## config.mk

```make
export PLATFORM = ihp-sg13g2
export DESIGN_NAME = fetch_sequencer
export DESIGN_NICKNAME = d
export VERILOG_FILES = /design/src/rtl/fetch_sequencer.sv
export SDC_FILE = /design/constraint.sdc
export NUM_CORES = 1
export LEC_CHECK = 0
export ABC_AREA = 1
export BUFFER_PORTS_ARGS = -buffer_cell sg13g2_buf_4
export CORE_ASPECT_RATIO = 1.25
export CORE_MARGIN = 22
export CORE_UTILIZATION = 30
export DETAILED_ROUTE_END_ITERATION = 8
export GPL_TIMING_DRIVEN = 0
export HOLD_SLACK_MARGIN = 0.08
export PLACE_DENSITY = 0.51
export SYNTH_ARGS = -nofsm -noshare
export SYNTH_HDL_FRONTEND = slang
export SYNTH_SLANG_ARGS = --single-unit
```

## constraint.sdc

```tcl
create_clock -name clk -period 2.1 [get_ports clk]
set_clock_uncertainty 0.1 [all_clocks]
set_input_delay 0.105 -clock clk [delete_from_list [all_inputs] [get_ports clk]]
set_output_delay 0.105 -clock clk [all_outputs]
set_load 0.1 [all_outputs]
```

## src/rtl/fetch_sequencer.sv

```systemverilog
// Instruction fetch sequencer: PC/nPC pair driving a byte-addressed ROM and a registered
// IF/ID stage with valid/ready handshake, delayed-branch redirects with annul, and halt.
//
// state  | meaning
// S_IDLE | one cycle after reset, no fetch
// S_RUN  | fetching, advances when the IF/ID stage is free or being consumed
// S_HALT | fetch stopped until reset; a held instruction may still drain
module fetch_sequencer #(
  parameter int ADDR_WIDTH = 9,
  parameter int RESET_PC   = 0,
  parameter int CNT_WIDTH  = 16
) (
  input  logic                  clk,
  input  logic                  reset,
  output logic [ADDR_WIDTH-1:0] rom_addr,
  input  logic [31:0]           rom_data,
  output logic [31:0]           instr_out,
  output logic [ADDR_WIDTH-1:0] instr_pc,
  output logic                  instr_valid,
  input  logic                  id_ready,
  input  logic                  redirect,
  input  logic [ADDR_WIDTH-1:0] redirect_target,
  input  logic                  annul,
  input  logic                  halt,
  output logic                  misalign,
  output logic [CNT_WIDTH-1:0]  issue_count,
  output logic                  halted
);

  typedef enum logic [1:0] {S_IDLE, S_RUN, S_HALT} state_t;

  localparam logic [ADDR_WIDTH-1:0] PC_RST = ADDR_WIDTH'(RESET_PC);
  localparam logic [ADDR_WIDTH-1:0] STEP   = ADDR_WIDTH'(4);

  state_t                  state_q, state_d;
  logic [ADDR_WIDTH-1:0]   pc_q, pc_d, npc_q, npc_d;
  logic [31:0]             instr_q, instr_d;
  logic [ADDR_WIDTH-1:0]   ipc_q, ipc_d;
  logic                    valid_q, valid_d;
  logic                    annul_pending_q, annul_pending_d;
  logic                    misalign_q, misalign_d;
  logic [CNT_WIDTH-1:0]    cnt_q, cnt_d;
  logic                    halted_q, halted_d;

  logic                    advance;
  logic                    annul_kill;
  logic [ADDR_WIDTH-1:0]   tgt;

  assign advance    = (state_q == S_RUN) && (!valid_q || id_ready);
  assign annul_kill = annul_pending_q || (redirect && annul);
  assign tgt        = {redirect_target[ADDR_WIDTH-1:2], 2'b00};

  always_comb begin
    state_d         = state_q;
    pc_d            = pc_q;
    npc_d           = npc_q;
    instr_d         = instr_q;
    ipc_d           = ipc_q;
    valid_d         = valid_q;
    annul_pending_d = annul_pending_q;
    cnt_d           = cnt_q;
    misalign_d      = redirect && (redirect_target[1:0] != 2'b00);

    case (state_q)
      S_IDLE:  state_d = S_RUN;
      S_RUN:   if (halt) state_d = S_HALT;
      default: state_d = S_HALT;
    endcase

    if (advance) begin
      instr_d         = rom_data;
      ipc_d           = pc_q;
      valid_d         = !annul_kill;
      annul_pending_d = 1'b0;
      if (redirect) begin
        pc_d  = tgt;
        npc_d = tgt + STEP;
      end else begin
        pc_d  = npc_q;
        npc_d = npc_q + STEP;
      end
      if (!annul_kill && (cnt_q != '1)) cnt_d = cnt_q + 1'b1;
    end else if (state_q == S_RUN) begin
      // Stalled redirect: current PC is the delay slot, the branch lands via nPC.
      if (redirect) begin
        npc_d = tgt;
        if (annul) annul_pending_d = 1'b1;
      end
    end else if (id_ready) begin
      valid_d = 1'b0;
    end

    halted_d = (state_d == S_HALT);
  end

  always_ff @(posedge clk) begin
    if (reset) begin
      state_q         <= S_IDLE;
      pc_q            <= PC_RST;
      npc_q           <= PC_RST + STEP;
      instr_q         <= '0;
      ipc_q           <= '0;
      valid_q         <= 1'b0;
      annul_pending_q <= 1'b0;
      misalign_q      <= 1'b0;
      cnt_q           <= '0;
      halted_q        <= 1'b0;
    end else begin
      state_q         <= state_d;
      pc_q            <= pc_d;
      npc_q           <= npc_d;
      instr_q         <= instr_d;
      ipc_q           <= ipc_d;
      valid_q         <= valid_d;
      annul_pending_q <= annul_pending_d;
      misalign_q      <= misalign_d;
      cnt_q           <= cnt_d;
      halted_q        <= halted_d;
    end
  end

  assign rom_addr    = {pc_q[ADDR_WIDTH-1:2], 2'b00};
  assign instr_out   = instr_q;
  assign instr_pc    = ipc_q;
  assign instr_valid = valid_q;
  assign misalign    = misalign_q;
  assign issue_count = cnt_q;
  assign halted      = halted_q;

endmodule

```

# Word-level counts from Yosys, hierarchy flattened

Index checks and enable logic that the tools add are counted.

Output and inout port bits: 69
Input bits: 47
Register bits after elaboration: 81
Word-level logic and storage cells: 42

Equal/unequal tests: 4
Reduce and logical (&&, ||, !) cells: 16
Mux-type cells: 9
Add/sub/neg operators: 3

Operators by type and width:

| operator                                                               | number |
|---|---|
| 9-bit 2-to-1 mux                                                       | 4 |
| 9-bit by 3-bit adder with 9-bit output (second input constant)         | 2 |
| 16-bit by 1-bit adder with 16-bit output (second input constant)       | 1 |
| 16-bit inequality test (second input constant)                         | 1 |
| 2-bit nonzero test                                                     | 3 |
| 1-bit logical AND                                                      | 4 |
| 2-bit case mux with 2 select lines                                     | 1 |
| 2-bit AND reduction                                                    | 2 |
| 1-bit 2-to-1 mux                                                       | 3 |
| 3-bit AND reduction                                                    | 1 |
| 2-bit by 1-bit equality test with 1-bit output (second input constant) | 1 |
| 2-bit equality test (second input constant)                            | 1 |
| 1-bit zero test                                                        | 2 |
| 2-bit zero test                                                        | 1 |
| 1-bit logical OR                                                       | 2 |
| 2-bit 2-to-1 mux                                                       | 1 |
| 2-bit inequality test (second input constant)                          | 1 |
| 2-bit OR reduction                                                     | 1 |

# Logic depth before layout (Yosys ltp)

Gate-level depths: netlist of the first run.

Depth in word-level cells: 5
Gate-level depth with buffers: 12
Gate-level depth less buffers: 11

# Worst setup path before layout of the first run

OpenSTA, ideal clock, no wires.

Kind: register to register
From: reg cnt_q[2] (netlist: issue_count[2])
To: reg cnt_q[9] (netlist: issue_count[9])
Cell stages (with the launch flop): 13
Library setup time: 0.122 ns
Path slack: 0.182 ns
Data arrival time: 1.696 ns
Clock period less this slack: 1.918 ns
Data required time: 1.878 ns
Buffers on the path: 2
Path through: dfrbpq_1 > inv_1 > nor3_2 > nand4_1 > nor3_2 > nand3_1 > nor3_2 > nand3_1 > buf_4 > buf_8 > nand3_1 > nand2_1 > nor2_1

Longest elaborated chain between the ends: 3
Elaborated cells between the ends (all ways): 4
Those cells by class: add/sub: 1; eq/ne: 1; reduce/logical: 2

Ends and longest elaborated chain:

| what                                                                             | line | text |
|---|---|---|
| from (decl)                                                                      | 42   | `logic [CNT_WIDTH-1:0] cnt_q, cnt_d;` |
| from (signal assigned)                                                           | 117  | `cnt_q <= cnt_d;` |
| branches (longest 3 deep; another with 16-bit by 1-bit adder with 16-bit output) | -    |  |

Several ways; the timed one is not identified.
A chain may end at the register's enable or synchronous reset.

# Final worst setup path of the first run

From: in id_ready
To: reg annul_pending_q

Longest elaborated chain between the ends: 3

Ends and longest elaborated chain:

| what                         | line | text |
|---|---|---|
| from (decl)                  | 20   | `input logic id_ready,` |
| 1-bit logical OR             | 49   | `assign advance = (state_q == S_RUN) && (!valid_q \|\| id_ready);` |
| 1-bit logical AND            | 49   |  |
| 2-bit OR reduction (no line) | -    |  |
| to (signal assigned)         | 115  | `annul_pending_q <= annul_pending_d;` |
| to (decl)                    | 40   | `logic annul_pending_q, annul_pending_d;` |

No other way between the ends.

==> summary.txt, run 1 <==
Setup path
  • Setup slack on the worst flop-to-flop path: 0.17 ns
  • Setup crit start kind: input port
  • Start-to-end type of the worst setup path: in -> reg
  • Crit end category: register
  • Ordered list of cells on the worst path: dlygate4sd3_1 > buf_4 > nand2b_1 > nand2_1 > buf_1 > buf_1 > inv_1 > buf_1 > buf_1 > nor4_1 > dlygate4sd3_1
  • Required time at the endpoint of the critical path: 2.17 ns
  • Most frequent cell on the critical path: buf_1
  • Stage delay of the slowest cell on the critical path: 0.41 ns
  • Largest fanout of any net on the critical path: 8
  • Arrival time reported for the critical path endpoint: 2.01 ns
  • Critical path's slowest cell: dlygate4sd3_1

Floorplan
  • Number of rows created at floorplan: 44
  • Vertical die dimension: 212 µm
  • Die Width: 179 µm
  • Full die area: 37900 µm²
  • Area of the core: 22400 µm²
  • I/O Pins: 116
  • Starting density of the core: 30.3%
  • Tap cells: 0

STA
  • Final number of setup-violating endpoints: 0
  • Setup repair after global routing missed its margin: no
  • Worst path setup slack after routing: 0.162 ns
  • Worst slew pin tran: 0.250 ns
  • Final worst path period need: 1.94 ns
  • Period Utilization, post-route: 92.3%
  • Number of hold violations in the final report: 0
  • Worst max-slew margin expressed relative to the limit: 90.0%
  • Achievable Freq: 516 MHz
  • Setup tns final: 0 ns
  • Max-slew violation count: 0
  • Max-fanout violation count: 1

Placed design
  • Weighted congestion reported at the end of routability-driven placement: 0.546
  • Setup WS pre-CTS: 0.135 ns
  • Inst Count DP: 640
  • HPWL reported at the end of detailed placement: 13200 µm
  • Buffers added on ports: 112

Synth
  • Post-synthesis mux area share: 0%
  • Ranking of synthesized cells by area: dfrbpq_1 (58%), a21oi_1 (10%), o21ai_1 (7.8%), inv_1 (5.3%), nand2_1 (3.1%)
  • Cell area after synthesis: 6780 µm²
  • Share of synthesized cell area in and, or, nand and nor gates: 12.4%
  • Area share of xor/xnor cells in the synthesized design: 1.71%
  • #FFs+latches synth: 80
  • Share of synthesized area occupied by flip-flops and latches: 57.8%
  • Cell variety after synth: 27
  • Cell type with the largest total area after synthesis: dfrbpq_1
  • Avg Cell Area, Syn: 16.0 µm²
  • Synthesized netlist cell count: 424
  • Number of warnings reported in the yosys synthesis log: 1
  • Dominant combinational cell family by area after synthesis: compound AO/OA/AOI/OAI gates
  • Area share of the largest cell type after synthesis: 57.8%
  • Compound-Gate Fraction of Synth Area: 18.2%

GRT
  • Total congestion overflow: 0
  • Pin count of the biggest net entering global routing: 17
  • First-pass GRT wire length: 24900 µm
  • Metal2 Use GR: 14.7%
  • Routing layer with the top usage in global route: Metal2
  • Metal4 usage: 0%
  • Metal3 routing resource usage after global routing: 9.90%
  • Number of antenna violations at the first check in global routing: 0
  • Via count of the first global-routing pass: 3655
  • Total global-route track usage: 6.03%

Clock network
  • Worst skew pair latency: 0.29 ns
  • TritonCTS clock tree: done
  • CTS sink cnt: 80
  • Clk Tree Root Cell: buf_8
  • Max Buffers Root-to-Sink: 2
  • CTS Buf Count: 17
  • # H-tree levels: 4
  • Clock-pin transition on the worst setup and hold timing paths: 0.03 ns

Route
  • Antenna-violating nets left: 0
  • DRC violations left: 0
  • Detailed-route via count: 3445
  • Post-detailed-routing wire length: 16600 µm
  • Iteration count of the initial detailed-routing pass: 4
  • WL/cell: 23.7 µm
  • Vias per cell: 4.91
  • Violation count after the first detailed-route iteration: 154

Final layout
  • Top library cells by usage in the layout, fill and taps aside: buf_4 (113), dfrbpq_1 (80), tiehi (80), a21oi_1 (75), inv_1 (66)
  • Proportion of layout cells with a drive suffix above 1: 20.8%
  • Final Net Count: 750
  • Antenna Diode Count: 0
  • Area Overhead vs Synth: 56.4%
  • Non-filler cells, final: 701
  • Final core utilization: 47.5%
  • Most frequent standard cell in the layout excluding fill and tap cells: buf_4

Flow run
  • Maxcap violations: 0

Outcome
  • Run status: finished, violations left
  • Violations in the final reports: fanout limit

Pwr
  • Cell Pwr Density: 444 nW/µm²
  • Peak supply drop: 5.69 mV
  • Tot Pwr: 4.71 mW
  • Leak: 814 nW

Min path
  • Class of the tightest hold or removal check: in -> reg
[flip-flops by register name, indices dropped and copies added, names as in the netlist]
register and cells:
instr_out 32, issue_count 16, instr_pc 9, npc_q 9, pc_q 9, state_q 2
annul_pending_q 1, instr_valid 1, misalign 1
[cells in the mapped netlist]
cell type,n
nand2_2,2
inv_4,1
a21oi_2,1
xnor2_1,8
nand4_1,1
and2_1,3
nor2b_1,3
dfrbpq_1,80
inv_2,2
nor3_1,6
inv_1,66
nor2_2,1
tiehi,1
nand2_1,29
nand2b_1,13
buf_4,1
a21oi_1,75
nor3_2,5
buf_2,1
nor2_1,21
buf_1,28
nor4_1,1
a22oi_1,1
tielo,1
buf_8,2
o21ai_1,58
nand3_1,13
[cells by family (layout without fill, tap and decap cells)]
kind of cell | count (synthesis) | count (layout)
AND/OR/NAND/NOR | 98 | 98
buffers and inverters | 101 | 298
AO/OA/AOI/OAI | 135 | 135
flip-flops | 80 | 80
XOR/XNOR | 8 | 8
other | 2 | 82
[worst max-delay path, delay by kind of cell]
family	cells	cell delay (ns)
buf+inv	8	1.61
simple gates	3	0.30
[through the flow]
step	hold WS, ns	instance area (µm²)
after detailed placement	0.166	9160
after global placement	0.168	8990
after floorplan	0.116	7360
final	0.0878	10600
after global routing	0.0991	10600
after CTS	0.0870	10600
[cell type report]
type	count	area, µm²
Sequential cell	80	3920
Timing Repair Buffer	180	2490
Clock buffer	17	749
Fill cell	1327	11700
Buffer	32	274
Inverter	69	385
Multi-Input combinational cell	241	2200
Tie cell	82	595
[final timing paths]
| check | start | end | cells past startpoint |
|---|---|---|---|
| max | id_ready | annul_pending_q$_SDFFE_PP0P_ | 11 |
| min | annul | instr_valid$_SDFFE_PP0P_ | 4 |
| max reg2reg | issue_count[1]$_SDFFE_PP0P_ | issue_count[0]$_SDFFE_PP0P_ | 13 |
| min reg2reg | npc_q[0]$_SDFFE_PP0P_ | npc_q[0]$_SDFFE_PP0P_ | 2 |
[per-layer routing]
metal   up-vias  wire (µm)
Metal1     1901          -
Metal2     1522       8740
Metal3       22       7810
Metal4        0         86
Metal5        -          0
[what timing repair did]
| item | CTS | global route |
|---|---|---|
| hold buffers | 41 | 0 |
| hold endpoints to repair | 41 | 0 |
| resized for setup | 0 | 1 |
| setup buffers | 0 | 3 |
| endpoints found under the setup margin | 0 | 4 |
[power by group]
| group | total (mW) | internal [mW] | switching [mW] |
|---|---|---|---|
| registers | 2.25 | 2.21 | 0.0393 |
| logic | 0.826 | 0.258 | 0.568 |
| clock network | 1.64 | 1.14 | 0.497 |
Power figures use the tool's default switching activity.
==> inputs of run 2 (changes only) <==
Settings changed: CORE_UTILIZATION 30 to 53, PLACE_DENSITY 0.51 to 0.82, TNS_END_PERCENT set to 20.
Clock period 2.1 ns to 1.8 ns, I/O delays scaled along.
==> run 2 against run 1 <==
Against the previous run: core utilization up 39 points; via count increased by 16%; largest cell class unchanged; clock power fell by 24%; highest routed layer unchanged; wire length grew 12%; the run still ends with fanout limit unresolved.
==> summary.txt, run 2 (same netlist as run 1, synthesis figures left out) <==
Outcome
  • Run status: finished, violations left
  • Violations in the final reports: fanout limit

Placed design
  • HPWL reported at the end of detailed placement: 12600 µm (-4.2%)
  • Setup WS pre-CTS: -0.170 ns (-0.305 ns)
  • Post-Place Cell Area: 9170 µm² (about the same)
  • Buffers added on ports: 112 (unchanged)
  • Weighted congestion reported at the end of routability-driven placement: 0.549 (+0.60%)

Setup path
  • Setup slack on the worst flop-to-flop path: 0.04 ns (-0.13 ns)
  • Start-to-end type of the worst setup path: reg -> reg
  • Largest fanout of any net on the critical path: 4 (-4)
  • Setup crit start kind: register
  • Required time at the endpoint of the critical path: 1.91 ns (-0.26 ns)
  • Terminus of the critical flop-to-flop path: issue_count[8]$_SDFFE_PP0P_
  • Start point of the critical path: issue_count[0]$_SDFFE_PP0P_
  • Worst reg2reg path startpoint: issue_count[0]$_SDFFE_PP0P_
  • Reg2reg path depth: 14 (+1)
  • Arrival time reported for the critical path endpoint: 1.87 ns (-0.14 ns)
  • Crit end category: register

Clock network
  • CTS Buf Count: 17 (unchanged)
  • CTS sink cnt: 80 (unchanged)
  • Worst skew pair latency: 0.33 ns (+0.04 ns)
  • Clock-pin transition on the worst setup and hold timing paths: 0.04 ns (about the same)
  • Max Buffers Root-to-Sink: 2 (unchanged)
  • Clk Tree Root Cell: buf_4
  • TritonCTS clock tree: done
  • # H-tree levels: 4 (unchanged)

Final layout
  • Proportion of layout cells with a drive suffix above 1: 22.2% (+1.4 points)
  • Post-route cell area: 10900 µm² (+2.5%)
  • Max FFs per register: 32 (unchanged)
  • Final core utilization: 86.5% (+39 points)
  • Most frequent standard cell in the layout excluding fill and tap cells: buf_4
  • Area Overhead vs Synth: 60.4%
  • Antenna Diode Count: 0 (unchanged)
  • Final Net Count: 787 (+4.9%)
  • Top library cells by usage in the layout, fill and taps aside: buf_4 (113), buf_1 (92), tiehi (80), dfrbpq_1 (76), a21oi_1 (73)
  • Number of fillers in the final layout: 379 (-71%)

Route
  • Iteration count of the initial detailed-routing pass: 4 (unchanged)
  • Post-detailed-routing wire length: 18600 µm (+12%)
  • Antenna-violating nets left: 0 (unchanged)
  • Vias per cell: 5.30 (+7.8%)
  • DRC violations left: 0 (unchanged)
  • Detailed-route via count: 3991 (+16%)
  • Violation count after the first detailed-route iteration: 224 (+45%)
  • WL/cell: 24.8 µm (+4.3%)

GRT
  • First-pass GRT wire length: 28000 µm (+12%)
  • Total congestion overflow: 0 (unchanged)
  • Via count of the first global-routing pass: 3900 (+6.7%)
  • Pin count of the biggest net entering global routing: 17 (unchanged)
  • Number of antenna violations at the first check in global routing: 0 (unchanged)
  • Total global-route track usage: 10.2% (+4.2 points)

STA
  • Final number of setup-violating endpoints: 0 (unchanged)
  • Post-Route Hold Slack: 0.137 ns (+0.0491 ns)
  • Number of hold violations in the final report: 0 (unchanged)
  • Worst path setup slack after routing: 0.0391 ns (-0.123 ns)
  • Final worst path period need: 1.76 ns
  • Setup repair after global routing missed its margin: yes
  • Max-slew violation count: 0 (unchanged)
  • Worst slew pin tran: 0.216 ns (-0.0348 ns)
  • Achievable Freq: 568 MHz
  • Setup tns final: 0 ns (unchanged)
  • Worst max-slew margin expressed relative to the limit: 91.4% (+1.4 points)
  • Max-fanout violation count: 1 (unchanged)
  • Period Utilization, post-route: 97.8%

Floorplan
  • Starting density of the core: 54.0% (+24 points)
  • Tap cells: 0 (unchanged)
  • Full die area: 24800 µm² (-35%)
  • Vertical die dimension: 170 µm (-20%)
  • I/O Pins: 116 (unchanged)
  • Area of the core: 12600 µm² (-44%)
  • Die Width: 145 µm (-19%)
  • Number of rows created at floorplan: 33 (-25%)

Min path
  • Launch point of the worst hold path: redirect_target[4]
  • Hold-critical path endpoint: pc_q[4]$_SDFFE_PP0P_
  • Hold path cells: 6 (+2)
  • Class of the tightest hold or removal check: in -> reg

Pwr
  • Cell Pwr Density: 449 nW/µm² (+1.1%)
  • Leak: 219 nW (-73%)
  • Peak supply drop: 4.99 mV (-12%)

Flow run
  • Maxcap violations: 0 (unchanged)
==> run 2: how the worst max path moves through the flow <==
stage	endpoint	cells past startpoint
2_1_floorplan	issue_count[9]$_SDFFE_PP0P_	12
3_3_place_gp	issue_count[3]$_SDFFE_PP0P_	11
3_5_place_dp	issue_count[0]$_SDFFE_PP0P_	13
4_1_cts	issue_count[8]$_SDFFE_PP0P_	18
5_1_grt	issue_count[8]$_SDFFE_PP0P_	14
6_report	issue_count[8]$_SDFFE_PP0P_	14
==> run 2: metrics by stage <==
stage | instances | total power [mW]
5_1_grt | 753 | 5.03
4_1_cts | 742 | 4.86
2_1_floorplan | 504 | 3.25
3_3_place_gp | 616 | 3.51
6_report | 753 | 4.88
3_5_place_dp | 640 | 3.55
==> run 2: layout make-up <==
class	instances	area, µm²	share of cell area [%]
buffer	32	305	2.80
clock buffer	32	501	4.60
inverter	69	388	3.57
multi-input combinational	241	2240	20.6
sequential	80	3930	36.1
tie	82	595	5.47
timing repair buffer	217	2920	26.9
==> run 2: metal layers <==
layer   vias up  wire length (µm)  GRT usage (%)  part of all wire [%]
Metal5        -                 0              0                     0
Metal1     1993                 -              -                     -
Metal3      157              6770           13.0                    36
Metal2     1841             10800           29.7                    58
Metal4        0              1040          0.554                   5.6
==> run 2: worst max-delay path, cell delays in order (launching register included) <==
cell and delay (ns):
dfrbpq_2 0.20, nand2_2 0.06, nor3_2 0.10, nand4_1 0.14
buf_1 0.11, nor3_2 0.09, nand3_1 0.14, nor3_2 0.14
nand3_1 0.14, buf_8 0.12, buf_16 0.08, buf_2 0.08
nand2_1 0.04, nand2_2 0.05, a21oi_2 0.06
==> run 2: power breakdown <==
| part | total, mW | internal, mW | switching [mW] |
|---|---|---|---|
| clock network | 1.24 | 0.762 | 0.482 |
| registers | 2.62 | 2.57 | 0.0506 |
| logic | 1.02 | 0.325 | 0.690 |
==> run 2: repair_timing <==
action | in CTS | in global routing
hold endpoints to repair | 55 | 0
pin swaps | 9 | 12
setup buffers | 19 | 14
resized for setup | 4 | 20
hold buffers | 51 | 0
setup endpoints to repair | 12 | 20
==> inputs of run 3 (changes only) <==
Settings changed: ABC_AREA 1 to unset.
==> run 3 against run 2 <==
Against the previous run: the run still ends with fanout limit unresolved; synthesized cell count fell by 3.5%; core utilization down 4.6 points; clock-buffer cell count shrank 15; via count shrank 10%; non-clock buffer count shrank 35; worst setup slack improved by 0.13 ns; wire length fell by 9.9%; global-route usage down 0.67 points; hold slack improved by 0.019 ns; synthesized area grew 0.75%; critical path type unchanged; critical endpoint is now pc_q[1]$_SDFFE_PP0P_; largest power group unchanged; highest routed layer unchanged.
==> summary.txt, run 3 <==
Outcome
  • Run status: finished, violations left
  • Violations in the final reports: fanout limit

Setup path
  • Most frequent cell on the critical path: buf_1
  • Worst reg2reg path startpoint: state_q[0]$_SDFF_PP0_
  • Largest fanout of any net on the critical path: 8 (+4)
  • Start-to-end type of the worst setup path: reg -> reg
  • Arrival time reported for the critical path endpoint: 1.74 ns (-0.13 ns)
  • Ordered list of cells on the worst path: nor2b_1 > buf_2 > buf_1 > and2_1 > buf_1 > buf_2 > buf_1 > nand3_1 > a21oi_1
  • Crit end category: register
  • Start point of the critical path: state_q[0]$_SDFF_PP0_
  • Stage delay of the slowest cell on the critical path: 0.20 ns (about the same)
  • Setup slack on the worst flop-to-flop path: 0.17 ns (+0.13 ns)
  • Critical path's slowest cell: dfrbpq_1
  • Setup crit start kind: register
  • Bufs and invs on worst path: 5 (+1)
  • Required time at the endpoint of the critical path: 1.91 ns (about the same)
  • Top cell family by delay on the critical path: buffers and inverters

Synth
  • Cell area after synthesis: 6830 µm² (+0.75%)
  • Cell type with the largest total area after synthesis: dfrbpq_1
  • #FFs+latches synth: 80 (unchanged)
  • Area share of the largest cell type after synthesis: 57.3% (-0.43 points)
  • Share of synthesized cell area in and, or, nand and nor gates: 22.4% (+9.9 points)
  • Compound-Gate Fraction of Synth Area: 10.9% (-7.3 points)
  • Cell variety after synth: 30 (+11%)
  • Dominant combinational cell family by area after synthesis: simple AND/OR/NAND/NOR gates
  • Ranking of synthesized cells by area: dfrbpq_1 (57%), nand2_1 (10%), a21oi_1 (8.4%), mux2_1 (2.9%), buf_1 (2.9%)
  • Most frequent cell after synthesis: nand2_1
  • Flip-flop cell with the highest count after synthesis: dfrbpq_1
  • Area share of xor/xnor cells in the synthesized design: 1.49% (-0.23 points)
  • Post-synthesis mux area share: 2.92% (+2.9 points)
  • Most frequent cells after synthesis: nand2_1 (97), dfrbpq_1 (80), a21oi_1 (63)
  • Number of warnings reported in the yosys synthesis log: 1 (unchanged)
  • Avg Cell Area, Syn: 16.7 µm² (+4.4%)
  • Share of synthesized area occupied by flip-flops and latches: 57.3% (-0.43 points)
  • Synthesized netlist cell count: 409 (-3.5%)

Clock network
  • Clock-pin transition on the worst setup and hold timing paths: 0.03 ns (about the same)
  • Max Buffers Root-to-Sink: 2 (unchanged)
  • TritonCTS clock tree: done
  • Clk Tree Root Cell: buf_4
  • Count of cells resized by post-cts repair: 0 (-4)
  • CTS Buf Count: 17 (unchanged)
  • Worst skew pair latency: 0.33 ns (about the same)
  • CTS sink cnt: 80 (unchanged)
  • # H-tree levels: 4 (unchanged)

STA
  • Worst slew pin tran: 0.289 ns (+0.0737 ns)
  • Setup repair after global routing missed its margin: no
  • Max-slew violation count: 0 (unchanged)
  • Worst max-slew margin expressed relative to the limit: 88.5% (-2.9 points)
  • Number of hold violations in the final report: 0 (unchanged)
  • Period Utilization, post-route: 90.8% (-7.0 points)
  • Setup tns final: 0 ns (unchanged)
  • Final worst path period need: 1.63 ns (-0.126 ns)
  • Max-fanout violation count: 1 (unchanged)
  • Final number of setup-violating endpoints: 0 (unchanged)
  • Post-Route Hold Slack: 0.156 ns (+0.0187 ns)
  • Achievable Freq: 612 MHz (+7.7%)

Placed design
  • Buffers added on ports: 112 (unchanged)
  • HPWL reported at the end of detailed placement: 12500 µm (-0.57%)
  • Weighted congestion reported at the end of routability-driven placement: 0.568 (+3.5%)

GRT
  • First-pass GRT wire length: 25800 µm (-7.8%)
  • Pin count of the biggest net entering global routing: 17 (unchanged)
  • Number of antenna violations at the first check in global routing: 0 (unchanged)
  • Via count of the first global-routing pass: 3673 (-5.8%)
  • Total global-route track usage: 9.55% (-0.67 points)
  • Total congestion overflow: 0 (unchanged)

Final layout
  • Number of fillers in the final layout: 486 (+28%)
  • Combined area of the multi-input logic cells: 2570 µm² (+15%)
  • Top library cells by usage in the layout, fill and taps aside: buf_4 (114), nand2_1 (97), dfrbpq_1 (80), tiehi (80), a21oi_1 (63)
  • Antenna Diode Count: 0 (unchanged)
  • Most frequent standard cell in the layout excluding fill and tap cells: buf_4
  • Max FFs per register: 32 (unchanged)
  • Area occupied by registers: 3920 µm² (-0.18%)
  • Final Net Count: 735 (-6.6%)
  • Area Overhead vs Synth: 51.5%
  • Proportion of layout cells with a drive suffix above 1: 20.4% (-1.8 points)

Flow run
  • Maxcap violations: 0 (unchanged)

Route
  • Antenna-violating nets left: 0 (unchanged)
  • Detailed-route via count: 3591 (-10%)
  • Iteration count of the initial detailed-routing pass: 4 (unchanged)
  • Post-detailed-routing wire length: 16800 µm (-9.9%)
  • Violation count after the first detailed-route iteration: 178 (-21%)
  • WL/cell: 24.5 µm (-1.1%)
  • DRC violations left: 0 (unchanged)
  • Vias per cell: 5.23 (-1.2%)

Floorplan
  • Starting density of the core: 54.1% (+0.15 points)
  • Full die area: 24900 µm² (+0.54%)
  • Die Width: 146 µm (+0.26%)
  • Vertical die dimension: 171 µm (+0.28%)
  • Number of rows created at floorplan: 33 (unchanged)
  • Area of the core: 12600 µm² (+0.48%)
  • I/O Pins: 116 (unchanged)
  • Tap cells: 0 (unchanged)

Min path
  • Launch point of the worst hold path: id_ready
  • Class of the tightest hold or removal check: in -> reg

Pwr
  • Cell Pwr Density: 427 nW/µm² (-4.8%)
  • Leak: 232 nW (+5.9%)
  • Peak supply drop: 3.74 mV (-25%)
-- run 3: repair_timing --
item	in CTS	in global routing
endpoints found under the hold margin	58	0
hold buffers	47	0
setup buffers	0	0
-- run 3: routing by layer --
metal / track usage, % / wire (µm)
Metal3: 11.9 / 5960
Metal4: 0.704 / 775
Metal5: 0 / 0
Metal2: 27.9 / 10100
-- run 3: cell families (layout without fill, tap and decap cells) --
family                    count (synthesis)  in the layout
muxes                                    11             11
AOI/OAI and AO/OA                        79             79
xor gates and xnor gates                  7              7
DFF                                      80             80
buffers and inverters                    43            240
and+or+nand+nor                         187            187
other                                     2             82
-- run 3: final timing paths --
check | to | cells past startpoint
worst max-delay path | pc_q[1]$_SDFFE_PP0P_ | 9
worst min-delay path | pc_q[2]$_SDFFE_PP0P_ | 5
worst min register to register | npc_q[1]$_SDFFE_PP0P_ | 1
worst max register to register | pc_q[1]$_SDFFE_PP0P_ | 9
-- run 3: area by class of cell --
class	instances	area share, %
Sequential cell	80	37.9
Multi-Input combinational cell	284	24.9
Timing Repair Buffer	180	24.6
Tie cell	82	5.75
Clock buffer	17	3.79
Buffer	34	2.70
Inverter	9	0.473
-- run 3: report_power, final --
group,total [mW],internal [mW],switching [mW]
logic,0.760,0.268,0.492
clock network,1.11,0.669,0.441
registers,2.55,2.52,0.0368
-- run 3: per-stage QoR --
step | power [mW] | worst slack, ns | cell area, µm² | utilization (%) | cells
after floorplan | 3.02 | 0.239 | 7420 | - | 489
final | 4.42 | 0.166 | 10400 | 81.9 | 686
after global placement | 3.23 | 0.501 | 9040 | 71.6 | 601
after detailed placement | 3.26 | 0.191 | 9190 | 72.8 | 622
after global routing | 4.56 | 0.00814 | 10400 | 81.9 | 686
after CTS | 4.43 | 0.164 | 10400 | 81.9 | 686
-- run 3: worst register-to-register path, delay by kind of cell (launching register included) --
family                 cells  stage delay, ns
AOI/OAI and AO/OA          1            0.09
buffers and inverters      5            0.73
DFF                        1            0.20
and+or+nand+nor            3            0.39
